===== src/rtl/serial_frame_rx_pkg.sv =====
// Shared types and helpers for the serial frame receiver.
// Holds the receiver FSM state enum and an even-parity helper.
package serial_frame_rx_pkg;

  typedef enum logic [1:0] {
    S_IDLE,
    S_DATA,
    S_PARITY,
    S_STOP
  } state_e;

  localparam int unsigned PAR_MAX_W = 16;

  function automatic logic even_parity(
    input logic [PAR_MAX_W-1:0] v
  );
    return ^v;
  endfunction

endpackage


===== src/rtl/sfr_shift.sv =====
// WIDTH-bit serial-in shift register for the frame receiver.
// Ports: clk, rst (async, low), shift_en_i, bit_i -> data_o.
module sfr_shift #(
  parameter int WIDTH     = 8,
  parameter int MSB_FIRST = 1
) (
  input  logic             clk,
  input  logic             rst,
  input  logic             shift_en_i,
  input  logic             bit_i,
  output logic [WIDTH-1:0] data_o
);

  logic [WIDTH-1:0] sr_q, sr_d;

  // MSB-first: the first bit walks up to the top.
  // LSB-first: the first bit walks down to bit 0.
  always_comb begin
    sr_d = sr_q;
    if (shift_en_i) begin
      if (MSB_FIRST != 0) begin
        sr_d = {sr_q[WIDTH-2:0], bit_i};
      end else begin
        sr_d = {bit_i, sr_q[WIDTH-1:1]};
      end
    end
  end

  always_ff @(posedge clk or negedge rst) begin
    if (!rst) begin
      sr_q <= '0;
    end else begin
      sr_q <= sr_d;
    end
  end

  assign data_o = sr_q;

endmodule


===== src/rtl/serial_frame_rx.sv =====
// Serial frame receiver: start, WIDTH data, opt. parity, stop.
// Ports: clk, rst, data_in, out_ready, err_clr -> data_out,
//        out_valid, frame_err, parity_err, overrun.
module serial_frame_rx
  import serial_frame_rx_pkg::*;
#(
  parameter int WIDTH     = 8,
  parameter int MSB_FIRST = 1,
  parameter int PARITY_EN = 0
) (
  input  logic             clk,
  input  logic             rst,
  input  logic             data_in,
  input  logic             out_ready,
  input  logic             err_clr,
  output logic [WIDTH-1:0] data_out,
  output logic             out_valid,
  output logic             frame_err,
  output logic             parity_err,
  output logic             overrun
);

  localparam int CW = $clog2(WIDTH);
  localparam logic PEN = (PARITY_EN != 0);

  state_e           state_q, state_d;
  logic [CW-1:0]    cnt_q, cnt_d;
  logic             shift_en, par_smp, stop_smp;
  logic             last_bit;
  logic [WIDTH-1:0] shift_data;

  logic             par_bit_q;
  logic             done_q, stop_bad_q, par_bad_q;
  logic [WIDTH-1:0] data_out_q, data_out_d;
  logic             out_valid_q, out_valid_d;
  logic             frame_err_q, parity_err_q;
  logic             overrun_q, overrun_d;
  logic             good, can_load, ovr_evt;

  assign last_bit = (cnt_q == CW'(WIDTH - 1));

  always_ff @(posedge clk or negedge rst) begin
    if (!rst) begin
      state_q <= S_IDLE;
      cnt_q   <= '0;
    end else begin
      state_q <= state_d;
      cnt_q   <= cnt_d;
    end
  end

  always_comb begin
    state_d = state_q;
    unique case (state_q)
      S_IDLE:   if (data_in) state_d = S_DATA;
      S_DATA:   if (last_bit) state_d = PEN ? S_PARITY : S_STOP;
      S_PARITY: state_d = S_STOP;
      S_STOP:   state_d = S_IDLE;
      default:  state_d = S_IDLE;
    endcase
  end

  always_comb begin
    shift_en = (state_q == S_DATA);
    par_smp  = (state_q == S_PARITY);
    stop_smp = (state_q == S_STOP);
    cnt_d    = '0;
    if (shift_en && !last_bit) cnt_d = cnt_q + CW'(1);
  end

  sfr_shift #(
    .WIDTH     (WIDTH),
    .MSB_FIRST (MSB_FIRST)
  ) u_shift (
    .clk        (clk),
    .rst        (rst),
    .shift_en_i (shift_en),
    .bit_i      (data_in),
    .data_o     (shift_data)
  );

  // Verdict is registered at the stop sample and acted on one
  // edge later; the shifter is not touched again until a new
  // frame's first data bit, so back-to-back frames are safe.
  always_ff @(posedge clk or negedge rst) begin
    if (!rst) begin
      par_bit_q  <= 1'b0;
      done_q     <= 1'b0;
      stop_bad_q <= 1'b0;
      par_bad_q  <= 1'b0;
    end else begin
      if (par_smp) par_bit_q <= data_in;
      done_q     <= stop_smp;
      stop_bad_q <= stop_smp & data_in;
      par_bad_q  <= stop_smp & PEN &
        (even_parity(PAR_MAX_W'(shift_data)) ^ par_bit_q);
    end
  end

  assign good     = done_q & ~stop_bad_q & ~par_bad_q;
  assign can_load = ~out_valid_q | out_ready;
  assign ovr_evt  = good & ~can_load;

  always_comb begin
    data_out_d  = data_out_q;
    out_valid_d = out_valid_q;
    if (good && can_load) begin
      data_out_d  = shift_data;
      out_valid_d = 1'b1;
    end else if (out_valid_q && out_ready) begin
      out_valid_d = 1'b0;
    end
    overrun_d = ovr_evt | (overrun_q & ~err_clr);
  end

  always_ff @(posedge clk or negedge rst) begin
    if (!rst) begin
      data_out_q   <= '0;
      out_valid_q  <= 1'b0;
      frame_err_q  <= 1'b0;
      parity_err_q <= 1'b0;
      overrun_q    <= 1'b0;
    end else begin
      data_out_q   <= data_out_d;
      out_valid_q  <= out_valid_d;
      frame_err_q  <= done_q & stop_bad_q;
      parity_err_q <= done_q & ~stop_bad_q & par_bad_q;
      overrun_q    <= overrun_d;
    end
  end

  assign data_out   = data_out_q;
  assign out_valid  = out_valid_q;
  assign frame_err  = frame_err_q;
  assign parity_err = parity_err_q;
  assign overrun    = overrun_q;

endmodule


===== config.mk =====
export PLATFORM = asap7
export DESIGN_NAME = serial_frame_rx
export DESIGN_NICKNAME = d
export VERILOG_FILES = /design/src/rtl/serial_frame_rx_pkg.sv /design/src/rtl/sfr_shift.sv /design/src/rtl/serial_frame_rx.sv
export SDC_FILE = /design/constraint.sdc
export NUM_CORES = 1
export LEC_CHECK = 0
export BUFFER_PORTS_ARGS = -buffer_cell BUFx4_ASAP7_75t_R
export CAP_MARGIN = 20
export CORE_MARGIN = 1
export CORE_UTILIZATION = 25
export CORNER = WC
export CTS_CLUSTER_SIZE = 24
export DETAILED_ROUTE_END_ITERATION = 12
export GPL_TIMING_DRIVEN = 0
export SETUP_SLACK_MARGIN = 40.0
export SLEW_MARGIN = 20
export SYNTH_ARGS = -nofsm -noshare
export SYNTH_HDL_FRONTEND = slang
export SYNTH_SLANG_ARGS = --single-unit
export TNS_END_PERCENT = 1

===== constraint.sdc =====
# times in ps, capacitances in fF
create_clock -name clk -period 390 [get_ports clk]
set_input_delay 117 -clock clk [delete_from_list [all_inputs] [get_ports clk]]
set_output_delay 117 -clock clk [all_outputs]
set_load 1 [all_outputs]

===== asap7_excerpts/config.mk =====
# From asap7/config.mk (excerpt)
# A value set with ?= is a default, which the design's own settings replace.
export DONT_USE_CELLS          = *x1p*_ASAP7* *xp*_ASAP7*
export DONT_USE_CELLS          += SDF* ICG*
export MIN_ROUTING_LAYER       ?= M2
export MIN_CLK_ROUTING_LAYER   ?= M4
export MAX_ROUTING_LAYER       ?= M7

===== asap7_excerpts/tech.lef =====
# From asap7/lef/asap7_tech_1x_201209.lef (excerpt)
LAYER M2
  TYPE ROUTING ;
  DIRECTION HORIZONTAL ;
  WIDTH 0.018 ;
  PITCH 0.045 0.036 ;
END M2
LAYER M3
  TYPE ROUTING ;
  DIRECTION VERTICAL ;
  PITCH 0.036 ;
  WIDTH 0.018 ;
END M3
LAYER M4
  TYPE ROUTING ;
  DIRECTION HORIZONTAL ;
  PITCH 0.048 ;
  WIDTH 0.024 ;
END M4
LAYER M5
  TYPE ROUTING ;
  DIRECTION VERTICAL ;
  PITCH 0.048 ;
  WIDTH 0.024 ;
END M5
LAYER M6
  TYPE ROUTING ;
  DIRECTION HORIZONTAL ;
  PITCH 0.064 ;
  WIDTH 0.032 ;
END M6
LAYER M7
  TYPE ROUTING ;
  DIRECTION VERTICAL ;
  PITCH 0.064 ;
  WIDTH 0.032 ;
  TYPE ROUTING ;
  DIRECTION VERTICAL ;
END M7
# From asap7/lef/asap7sc7p5t_28_R_1x_220121a.lef (excerpt)
SITE asap7sc7p5t
  CLASS CORE ;
  SIZE 0.054 BY 0.270 ;
END asap7sc7p5t

===== asap7_excerpts/setRC.tcl =====
# From asap7/setRC.tcl (excerpt)
# Resistance in kohm and capacitance in fF, per um of wire. Final timing uses extracted values instead.
set_layer_rc -layer M2 -resistance 4.62311E-02 -capacitance 1.84542E-01
set_layer_rc -layer M3 -resistance 3.63251E-02 -capacitance 1.53955E-01
set_layer_rc -layer M4 -resistance 2.03083E-02 -capacitance 1.89434E-01
set_layer_rc -layer M5 -resistance 1.93005E-02 -capacitance 1.71593E-01
set_layer_rc -layer M6 -resistance 1.18619E-02 -capacitance 1.76146E-01
set_layer_rc -layer M7 -resistance 1.25311E-02 -capacitance 1.47030E-01
set_wire_rc -signal -resistance 3.23151E-02 -capacitance 1.73323E-01
set_wire_rc -clock -resistance 5.13971E-02 -capacitance 1.44549E-01

===== asap7_excerpts/cells.lib =====
/* Parts of the Liberty data used for synthesis and timing (excerpt, values as in the source).
   Cells: for some kinds of gate, the type with the most instances after synthesis (run 1). It also
   covers part of the worst setup path after layout (run 1). Delay tables are given for some arcs of
   that path, cut to the rows and columns near its slews and loads. Further tables are examples,
   with their first few index points only. Units and nominal conditions, the same in each file, are
   given once. Everything else is left out. */
/* asap7/lib/NLDM/asap7sc7p5t_AO_RVT_SS_nldm_211120.lib.gz */
library (asap7sc7p5t_AO_RVT_SS_nldm_211120) {
  delay_model : table_lookup;
  capacitive_load_unit (1,ff);
  leakage_power_unit : "1pW";
  time_unit : "1ps";
  voltage_unit : "1V";
  nom_temperature : 100;
  nom_voltage : 0.63;
  operating_conditions (PVT_0P63V_100C) {
    process : 1;
    temperature : 100;
    voltage : 0.63;
  }
  power_lut_template (power_template_7x7_x1) {
    variable_1 : input_transition_time;
    variable_2 : total_output_net_capacitance;
  }
  cell (AOI21x1_ASAP7_75t_R) {
    area : 0.11664;
    leakage_power () {
      value : 1808.77;
    }
    pin (Y) {
      direction : output;
      function : "(!A1 * !B) + (!A2 * !B)";
      max_capacitance : 23.04;
      internal_power () {
        related_pin : "B";
        when : "(!A1 * !A2)";
        rise_power (power_template_7x7_x1) {
          index_1 ("5, 10");
          index_2 ("0.36, 0.72, 1.44");
          values ( \
            "0.200652, 0.203109, 0.205499", \
            "0.197194, 0.198497, 0.201879" \
          );
        }
      }
    }
    pin (A1) {
      direction : input;
      capacitance : 1.02945;
      rise_capacitance : 1.02081;
      fall_capacitance : 1.02945;
    }
    pin (A2) {
      direction : input;
      capacitance : 0.885352;
      rise_capacitance : 0.885352;
      fall_capacitance : 0.883103;
    }
    pin (B) {
      direction : input;
      capacitance : 1.06635;
      rise_capacitance : 1.06635;
      fall_capacitance : 1.06424;
    }
  }
}
/* asap7/lib/NLDM/asap7sc7p5t_INVBUF_RVT_SS_nldm_220122.lib.gz */
library (asap7sc7p5t_INVBUF_RVT_SS_nldm_211120) {
  lu_table_template (delay_template_7x7_x1) {
    variable_1 : input_net_transition;
    variable_2 : total_output_net_capacitance;
  }
  cell (BUFx4f_ASAP7_75t_R) {
    area : 0.11664;
    pin (Y) {
      direction : output;
      function : "A";
      max_capacitance : 184.32;
      timing () {
        related_pin : "A";
        timing_sense : positive_unate;
        timing_type : combinational;
        cell_rise (delay_template_7x7_x1) {
          index_1 ("20, 40, 80");
          index_2 ("2.88, 5.76");
          values ( \
            "28.7591, 34.0013", \
            "35.4443, 40.6857", \
            "44.9828, 50.3963" \
          );
        }
      }
    }
    pin (A) {
      direction : input;
      capacitance : 0.948612;
      rise_capacitance : 0.948612;
      fall_capacitance : 0.947817;
    }
  }
  cell (INVx1_ASAP7_75t_R) {
    area : 0.04374;
    leakage_power () {
      value : 707.158;
    }
    pin (Y) {
      direction : output;
      function : "!A";
      max_capacitance : 46.08;
      timing () {
        related_pin : "A";
        timing_sense : negative_unate;
        timing_type : combinational;
        cell_rise (delay_template_7x7_x1) {
          index_1 ("20, 40, 80, 160");
          index_2 ("0.72, 1.44, 2.88");
          values ( \
            "15.21, 20.0288, 29.3156", \
            "20.1677, 26.8262, 36.9058", \
            "26.7299, 36.0015, 49.924", \
            "35.0102, 47.861, 67.3146" \
          );
        }
      }
    }
    pin (A) {
      direction : input;
      capacitance : 0.578766;
      rise_capacitance : 0.578766;
      fall_capacitance : 0.578112;
    }
  }
}
/* asap7/lib/NLDM/asap7sc7p5t_SEQ_RVT_SS_nldm_220123.lib */
library (asap7sc7p5t_SEQ_RVT_SS_nldm_220123) {
  lu_table_template (delay_template_7x7) {
    variable_1 : input_net_transition;
    variable_2 : total_output_net_capacitance;
  }
  power_lut_template (passive_power_template_7x1) {
    variable_1 : input_transition_time;
  }
  cell (DFFASRHQNx1_ASAP7_75t_R) {
    area : 0.37908;
    leakage_power () {
      value : 4004.39;
    }
    pin (QN) {
      direction : output;
      function : "IQN";
      max_capacitance : 46.08;
      timing () {
        related_pin : "CLK";
        timing_sense : non_unate;
        timing_type : rising_edge;
        cell_fall (delay_template_7x7) {
          index_1 ("20, 40, 80, 160");
          index_2 ("1.44, 2.88");
          values ( \
            "95.2297, 109.433", \
            "102.134, 116.347", \
            "113.186, 127.4", \
            "128.851, 143.06" \
          );
        }
      }
    }
    pin (CLK) {
      direction : input;
      capacitance : 0.433982;
      rise_capacitance : 0.433982;
      fall_capacitance : 0.433396;
      internal_power () {
        when : "(!D * !RESETN * !SETN * !QN)";
        rise_power (passive_power_template_7x1) {
          index_1 ("5, 10, 20");
          values ( \
            "0.212268, 0.210696, 0.208206" \
          );
        }
      }
    }
    pin (D) {
      direction : input;
      capacitance : 0.527811;
      rise_capacitance : 0.527811;
      fall_capacitance : 0.521693;
    }
    pin (RESETN) {
      direction : input;
      capacitance : 0.704025;
      rise_capacitance : 0.704025;
      fall_capacitance : 0.701066;
    }
    pin (SETN) {
      direction : input;
      capacitance : 1.02641;
      rise_capacitance : 1.02641;
      fall_capacitance : 1.0259;
    }
    ff (IQN,IQNN) {
      clear : "!SETN";
      clocked_on : "CLK";
      next_state : "!D";
      preset : "!RESETN";
    }
  }
}
/* asap7/lib/NLDM/asap7sc7p5t_SIMPLE_RVT_SS_nldm_211120.lib.gz */
library (asap7sc7p5t_SIMPLE_RVT_SS_nldm_211120) {
  cell (AND3x1_ASAP7_75t_R) {
    area : 0.08748;
    leakage_power () {
      value : 1507.8;
    }
    pin (Y) {
      direction : output;
      function : "(A * B * C)";
      max_capacitance : 46.08;
    }
    pin (A) {
      direction : input;
      capacitance : 0.548668;
      rise_capacitance : 0.547046;
      fall_capacitance : 0.548668;
    }
    pin (B) {
      direction : input;
      capacitance : 0.511133;
      rise_capacitance : 0.511133;
      fall_capacitance : 0.501984;
    }
    pin (C) {
      direction : input;
      capacitance : 0.510343;
      rise_capacitance : 0.510343;
      fall_capacitance : 0.499426;
    }
  }
}

# Yosys cells after proc, flatten, opt, wreduce, memory -nomap -nowiden
# Cells that the tools add are included.
# op_classes
add_sub_neg	1
n_reduce_logical	7
n_eq_ne	6
n_mux	6
div_mod_pow	0
n_mul	0
magnitude_cmp	0
bitwise	11
shifts	0
# op_table
operator	n
$pmux 2 s4	1
$and 1x1->1	5
$eq 2x2->1 const B	2
$mux 2	2
$not 1->1	4
$add 3x1->3 const B	1
$eq 3x3->1 const B	1
$logic_and 1x1->1	3
$mux 3	1
$eq 2x1->1 const B	1
$logic_not 2->1	1
$mux 1	2
$ne 2x1->1 const B	1
$ne 2x2->1 const B	1
$or 1x1->1	2
$reduce_and 2->1	1
$reduce_bool 2->1	1
$logic_not 1->1	1
# totals
latchBits	0
output_inout_bits	12
elab_cells	40
rom_bits	0
ram_bits	0
ff_bits	26
memories	0
input_bits	5

# Longest topological paths before layout
# Gate-level depths: netlist (run 1).
# depth
word_depth	5
mapped_depth	4
mapped_depth_nobuf	3

# Hierarchy
# Synthesis (run 1) repeated with hierarchy kept, for this count alone.
# hier_totals
hier_cells	111
area_unflattened_um2	17.000
# by_module_without_submodules
module	seq_area_each_um2	n_inst	cells_each	area_per_inst_um2
serial_frame_rx	6.823	1	76	11.547
sfr_shift	3.033	1	35	5.453

# Worst setup path after synthesis (run 1)
# No wires, ideal clock.
# synth_timing
path_kind	input-to-reg
start	in out_ready
end	reg overrun_q (netlist: overrun)
t_arrival_ps	247.7
n_path_buf	1
setup_time_ps	38.5
t_required_ps	351.5
slack_ps	103.8
stages	4
cell_sequence	OR2x6 BUFx12f OR3x1 OAI21x1
# synth_between
elab_chain_cells	4
# synth_lines
item	line	rtl
start, declared	serial_frame_rx.sv:14	input logic out_ready,
$or 1x1->1	serial_frame_rx.sv:101	assign can_load = ~out_valid_q | out_ready;
$not 1->1	serial_frame_rx.sv:102	assign ovr_evt = good & ~can_load;
$and 1x1->1	serial_frame_rx.sv:102	
$or 1x1->1	serial_frame_rx.sv:113	overrun_d = ovr_evt | (overrun_q & ~err_clr);
net overrun_d	serial_frame_rx.sv:37	logic overrun_q, overrun_d;
end signal, assigned	serial_frame_rx.sv:128	overrun_q <= overrun_d;
end, declared	serial_frame_rx.sv:37	
# The timed path passes the listed nets, and every way through them passes these cells.
# A chain may end at the register's enable or synchronous reset.

# Worst setup path after layout (run 1)
# layout_timing
start	reg overrun_q (netlist: overrun)
end	out overrun
# layout_lines
item	line	rtl
end, declared	serial_frame_rx.sv:20	output logic overrun
# No word-level cell between the ends.

# Use of the excerpt's cells after synthesis (run 1)
# synth_cells_by_type
cell	n	total_area_um2
DFFASRHQNx1	26	9.856
AOI21x1	16	1.866
INVx1	15	0.656
AND3x1	11	0.962
BUFx4f	2	0.233
other types (15)	31	3.499
all cells	101	17.073

# Cell delays on the worst setup path of the routed design (run 1)
# With extracted wires. A load is pins plus wire; the timer also models wire resistance, so a delay can differ from the table's value at that load.
# layout_path_start
path_kind	reg-to-output
launch_clk_at_ps	72.5
# layout_path_arcs
cell	arc	edge_in_out	input_wire_delay_ps	input_slew_ps	fanout	load_cap_fF	cell_delay_ps
DFFASRHQNx1	CLK to QN	rise to fall	0.0	62.0	2	1.74	111.1
INVx1	A to Y	fall to rise	0.1	48.3	1	1.00	24.3
BUFx4f	A to Y	rise to rise	0.1	28.2	1	1.18	28.4
# layout_path_end
t_arrival_ps	236.6
t_required_ps	273.0
slack_ps	36.4

==> results of run 1 <==
==> final timing paths <==
check                           slack [ps]  startpoint  depth (start not counted)     endpoint
worst max-delay path                    36     overrun                          2      overrun
worst min-delay path                    42         rst                          1  data_out[7]
worst max register to register          85   out_valid                          5      overrun
worst min register to register          80     overrun                          1      overrun
max in group asynchronous              309         rst                          1    out_valid
min in group clk                        50     err_clr                          2      overrun
==> sequential cells by signal (all words and copies together) (netlist names) <==
register,cells
cnt_q,3
data_out,8
done_q,1
frame_err,1
out_valid,1
overrun,1
state_q,2
stop_bad_q,1
u_shift.data_o,8
==> worst register-to-register path, stage by stage, from the launching register on <==
cell and delay (ps):
DFFASRHQNx1 106, BUFx2 39, OR2x6 43, BUFx12f 31, OR3x1 51, OAI21x1 15
==> per-layer routing <==
layer  part of all wire, %  GRT usage [%]
M5                     5.0           1.52
M6                       0              0
M7                       0              0
M4                     5.0           1.20
M2                      41           6.88
M3                      49           5.74
==> area by class of cell <==
class                      count  area share, %
multi-input combinational     51           25.0
tap                           60           7.73
buffer                         6           3.28
inverter                      16           3.16
sequential                    26           43.5
timing repair buffer          25           10.3
clock buffer                   4           1.74
tie                           27           5.22
==> per-stage QoR <==
stage                     instances  setup WS [ps]  total power [mW]  utilization, %
after detailed placement        201           59.3             0.223            32.3
after CTS                       214           32.4             0.262            33.9
final                           215           36.4             0.262            34.1
after global placement          201           59.3             0.222            32.3
after global routing            215           26.0             0.273            34.1
after floorplan                 126            104             0.196               -
==> where the power goes <==
group / total (mW) / internal [mW] / switching [mW]
registers: 0.117 / 0.0970 / 0.0201
logic: 0.114 / 0.0630 / 0.0509
clock network: 0.0304 / 0.0130 / 0.0174
==> layout by cell type (no fill, tap or decap) <==
master / count
DFFASRHQNx1: 26
TIEHIx1: 26
AOI21x1: 16
INVx1: 15
BUFx2: 14
AND3x1: 11
BUFx4: 10
AND4x2: 9
BUFx4f: 7
OAI21x1: 4
OR3x1: 3
NOR2x1: 3
BUFx3: 2
XOR2x2: 1
OR2x6: 1
BUFx12f: 1
AND2x2: 1
INVx2: 1
NAND3x2: 1
NAND2x1: 1
TIELOx1: 1
BUFx8: 1
==> logic make-up (layout without fill, tap and decap cells) <==
kind of cell | Yosys count | after routing | share of synthesized area (%)
compound gates | 20 | 20 | 13.7
xor+xnor | 1 | 1 | 0.939
other cells | 2 | 27 | 0.512
flops | 26 | 26 | 57.7
buf+inv | 22 | 51 | 8.54
simple gates | 30 | 30 | 18.6
==> repair_timing <==
item,4_1_cts,5_1_grt
resized for setup,1,4
setup buffers,9,1
setup endpoints to repair,10,10
hold buffers,0,0
==> reports/results.tsv, run 1 <==
metric	value	unit
status	complete, no violations	
fmax	2830	MHz
synth_common_cells	DFFASRHQNx1 (26), AOI21x1 (16), INVx1 (15)	
cts_buffers	3	
synth_cell_types	20	
p_leak	218	nW
finalWirelength	240	microns
dr_wl_m4	12	microns
drcViolationCount	0	
num_io_pins	17	
diodes	0	
tns	0	ps
yosys.area.top_type_share	57.7	%
rows	30	
critPathRequiredTime	273	ps
cts_tree	done	
p_per_area	11600	nW/um^2
ys_seq_area_share	57.7	%
first_iter_violations	32	
synth.most_common_cell	DFFASRHQNx1	
core-area	66.5	sq um
num-nets-final	161	
post-route-period-util	90.7	%
synth_area	17.1	sq um
synthToLayoutAreaGrowth	32.6	%
die_x	10.3	microns
worstMarginPinSlew	129	ps
hpwl	177	microns
cts_max_level	1	
drv_slew	0	
start_util	25.7	%
vias_per_cell	4.80	
clk_pin_slew	65	ps
ys_ff_latch	26	
wl_m3	117	microns
period_needed	354	ps
syn_avg_cell_area	0.169	sq um
placed_area	21.4	sq um
ys.flop_type	DFFASRHQNx1	
worstPathMaxFanout	2	
cp_top_family	flip-flops	
grt_util_all_layers	3.11	%
synth_top_area_cell	DFFASRHQNx1	
hold_viol_final	0	
crit_path_start_kind	flop	
synthCells	101	
ir_drop	1740	uV
final_area	22.6	sq um
crit_type	reg2out	
clk_path_buf_depth	2	
yosysWarnings	1	
seqCellArea	9.86	sq um
drive_above_1_share	31.6	%
portBuffers	15	
timing.hold.ws	41.9	ps
clock_sinks	26	
wl_per_cell	1.12	microns
path_buf_inv	2	
grt_pass1_wl	436	microns
first_pass_iters	3	
ys_async_sr_fraction	100	%
antenna_left	0	
fp.dieArea	105	sq um
grt_max_degree	27	
m2_length	99	microns
arrival	237	ps
slowest_delay	111	ps
gr-total-overflow	0	
fill_cells	348	
worstSetupEndpointType	primary output	
multi_input_area	5.67	sq um
clockRootBuffer	BUFx2	
ys_top_cells_by_area	DFFASRHQNx1 (58%), AOI21x1 (11%), AND4x2 (6.1%)	
slew_headroom	59.7	%
cp_slowest_cell	DFFASRHQNx1	
clk_latency	74	ps
rsz0062_at_grt	true	
clock_skew	8.28	ps
vias	1031	
holdCritPathClass	in2async	
grt_pass1_vias	966	
setup_viol	0	
routabilityCongestion	0.533	
cap_violations	0	
path_cells	INVx1 > BUFx4f	
die_h	10.3	microns
(Power assumes the default switching activity.)
==> inputs of run 2 (changes only) <==
- CTS_BUF_LIST: default -> BUFx8_ASAP7_75t_R BUFx16f_ASAP7_75t_R
==> run 2 against run 1 <==
Against the previous run: sequential power about the same; largest power group unchanged; critical path depth unchanged; die area unchanged; combinational power down 11%; setup slack better by 15 ps; wire length down 2.9%; first-iteration DRC count down 47%; largest cell class unchanged.
==> reports/results.tsv, run 2 (synthesized netlist as in run 1, its figures left out) <==
metric	value	unit	change
status	complete, no violations		unchanged
placed_area	21.4	sq um	unchanged
p_int	180	uW	was 173 uW
portBuffers	15		unchanged
grt_pass1_wl	429	microns	was 436 microns
crit_type	reg2out		unchanged
worstSetupEndpointType	primary output		unchanged
slew_headroom	59.7	%	about the same
setup_viol	0		unchanged
power.switching	86.0	uW	was 88.4 uW
ir_drop	2020	uV	was 1740 uV
start_util	25.7	%	unchanged
drive_above_1_share	26.9	%	was 31.6%
p_per_area	12000	nW/um^2	was 11,600 nW/um^2
gr-total-overflow	0		unchanged
routabilityCongestion	0.533		unchanged
post-route-period-util	86.9	%	was 90.7%
holdCritPathClass	in2async		unchanged
first_iter_violations	17		was 32
crit_path_start_kind	flop		unchanged
clockPowerShare	17.2	%	was 11.6%
fmax	2950	MHz	was 2830 MHz
diodes	0		unchanged
period_needed	339	ps	was 354 ps
die_h	10.3	microns	unchanged
path_cells	INVx1 > BUFx4		was INVx1 > BUFx4f
core-area	66.5	sq um	unchanged
critPathRequiredTime	273	ps	about the same
clock_skew	3.22	ps	was 8.28 ps
clk_pin_slew	26	ps	was 65 ps
worstPathMaxFanout	2		unchanged
cts_max_level	1		unchanged
vias	971		was 1,031
final_cell_mix	DFFASRHQNx1 (26), TIEHIx1 (26), AOI21x1 (16)		unchanged
cts-resized-gates	0		was 1
pwr-share-comb	37.8	%	was 43.6%
drv_slew	0		unchanged
grt_pass1_vias	938		was 966
slowest_delay	100	ps	was 111 ps
cap_violations	0		unchanged
synthToLayoutAreaGrowth	29.7	%	was 32.6%
p_leak	210	nW	was 218 nW
num_io_pins	17		unchanged
final_area	22.1	sq um	was 22.6 sq um
cts_buffers	3		unchanged
clockRootBuffer	BUFx8		was BUFx2
antenna_left	0		unchanged
ctsHoldBuffers	0		unchanged
num-nets-final	151		was 161
r2r_slack	106	ps	was 85 ps
swShare	32.3	%	was 33.8%
arrival	222	ps	was 237 ps
vias_per_cell	4.74		was 4.80
fp.dieArea	105	sq um	unchanged
grt_max_degree	27		unchanged
finalWirelength	233	microns	was 240 microns
rows	30		unchanged
rsz0062_at_grt	false		was true
cts_tree	done		unchanged
tns	0	ps	unchanged
grt_util_all_layers	3.08	%	was 3.11%
first_pass_iters	3		unchanged
cp_slowest_cell	DFFASRHQNx1		unchanged
clk_path_buf_depth	2		unchanged
pwr-share-seq	45.0	%	was 44.8%
clock_sinks	26		unchanged
drcViolationCount	0		unchanged
cts_setup_buffers	0		was 9
hpwl	177	microns	unchanged
wl_per_cell	1.14	microns	was 1.12 microns
hold_viol_final	0		unchanged
worstMarginPinSlew	129	ps	about the same
clk_latency	65	ps	was 74 ps
die_x	10.3	microns	unchanged
run 2: changes by cell type in the layout (fill, tap and decap cells not counted):
cell / delta
BUFx2: -13
BUFx4f: -5
BUFx4: +5
BUFx8: +3
run 2: layer usage:
layer,GRT usage [%],vias up,wire length [microns]
M7,0,-,0
M6,0,0,0
M5,1.48,0,12
M4,1.35,12,12
M3,5.53,34,109
M2,6.88,534,98
M1,-,391,-
run 2: layout make-up:
| class | count | area [sq um] |
|---|---|---|
| buffer | 6 | 0.744 |
| clock buffer | 4 | 0.700 |
| timing repair buffer | 15 | 1.53 |
| tap | 60 | 1.75 |
| tie | 27 | 1.18 |
| fill | 337 | 44.3 |
| multi-input combinational | 51 | 5.67 |
| inverter | 16 | 0.714 |
| sequential | 26 | 9.86 |
run 2: path summary, 6_finish.rpt:
kind	endpoint	from	cells after the start
worst max-delay path	data_out[5]	data_out[5]	2
worst min-delay path	data_out[6]	rst	1
worst max register to register	cnt_q[2]	state_q[0]	3
worst min register to register	overrun	overrun	1
max in group asynchronous	done_q	rst	1
min in group clk	overrun	err_clr	2
run 2: power by group through the flow:
stage               clock, mW  sequential (mW)  combinational (mW)
floorplan                   0            0.119              0.0777
global placement            0            0.121               0.100
detailed placement          0            0.122               0.101
CTS                    0.0463            0.120               0.101
global route           0.0479            0.122               0.108
finish                 0.0457            0.120               0.101
run 2: worst max-delay path: cells and delay by family (launching register included):
kind,cells,cell delay [ps]
flip-flops,1,100
buffers and inverters,2,56
run 2: per-stage QoR:
step           setup slack (ps)  total power, mW  hold slack, ps  utilization, %  cells
2_1_floorplan               104            0.196            79.0               -    126
3_3_place_gp               59.3            0.222            82.1            32.3    201
3_5_place_dp               59.3            0.223            82.6            32.3    201
4_1_cts                    48.9            0.268            64.4            33.3    205
5_1_grt                    40.9            0.278            63.6            33.3    205
6_report                   51.2            0.266            62.2            33.3    205
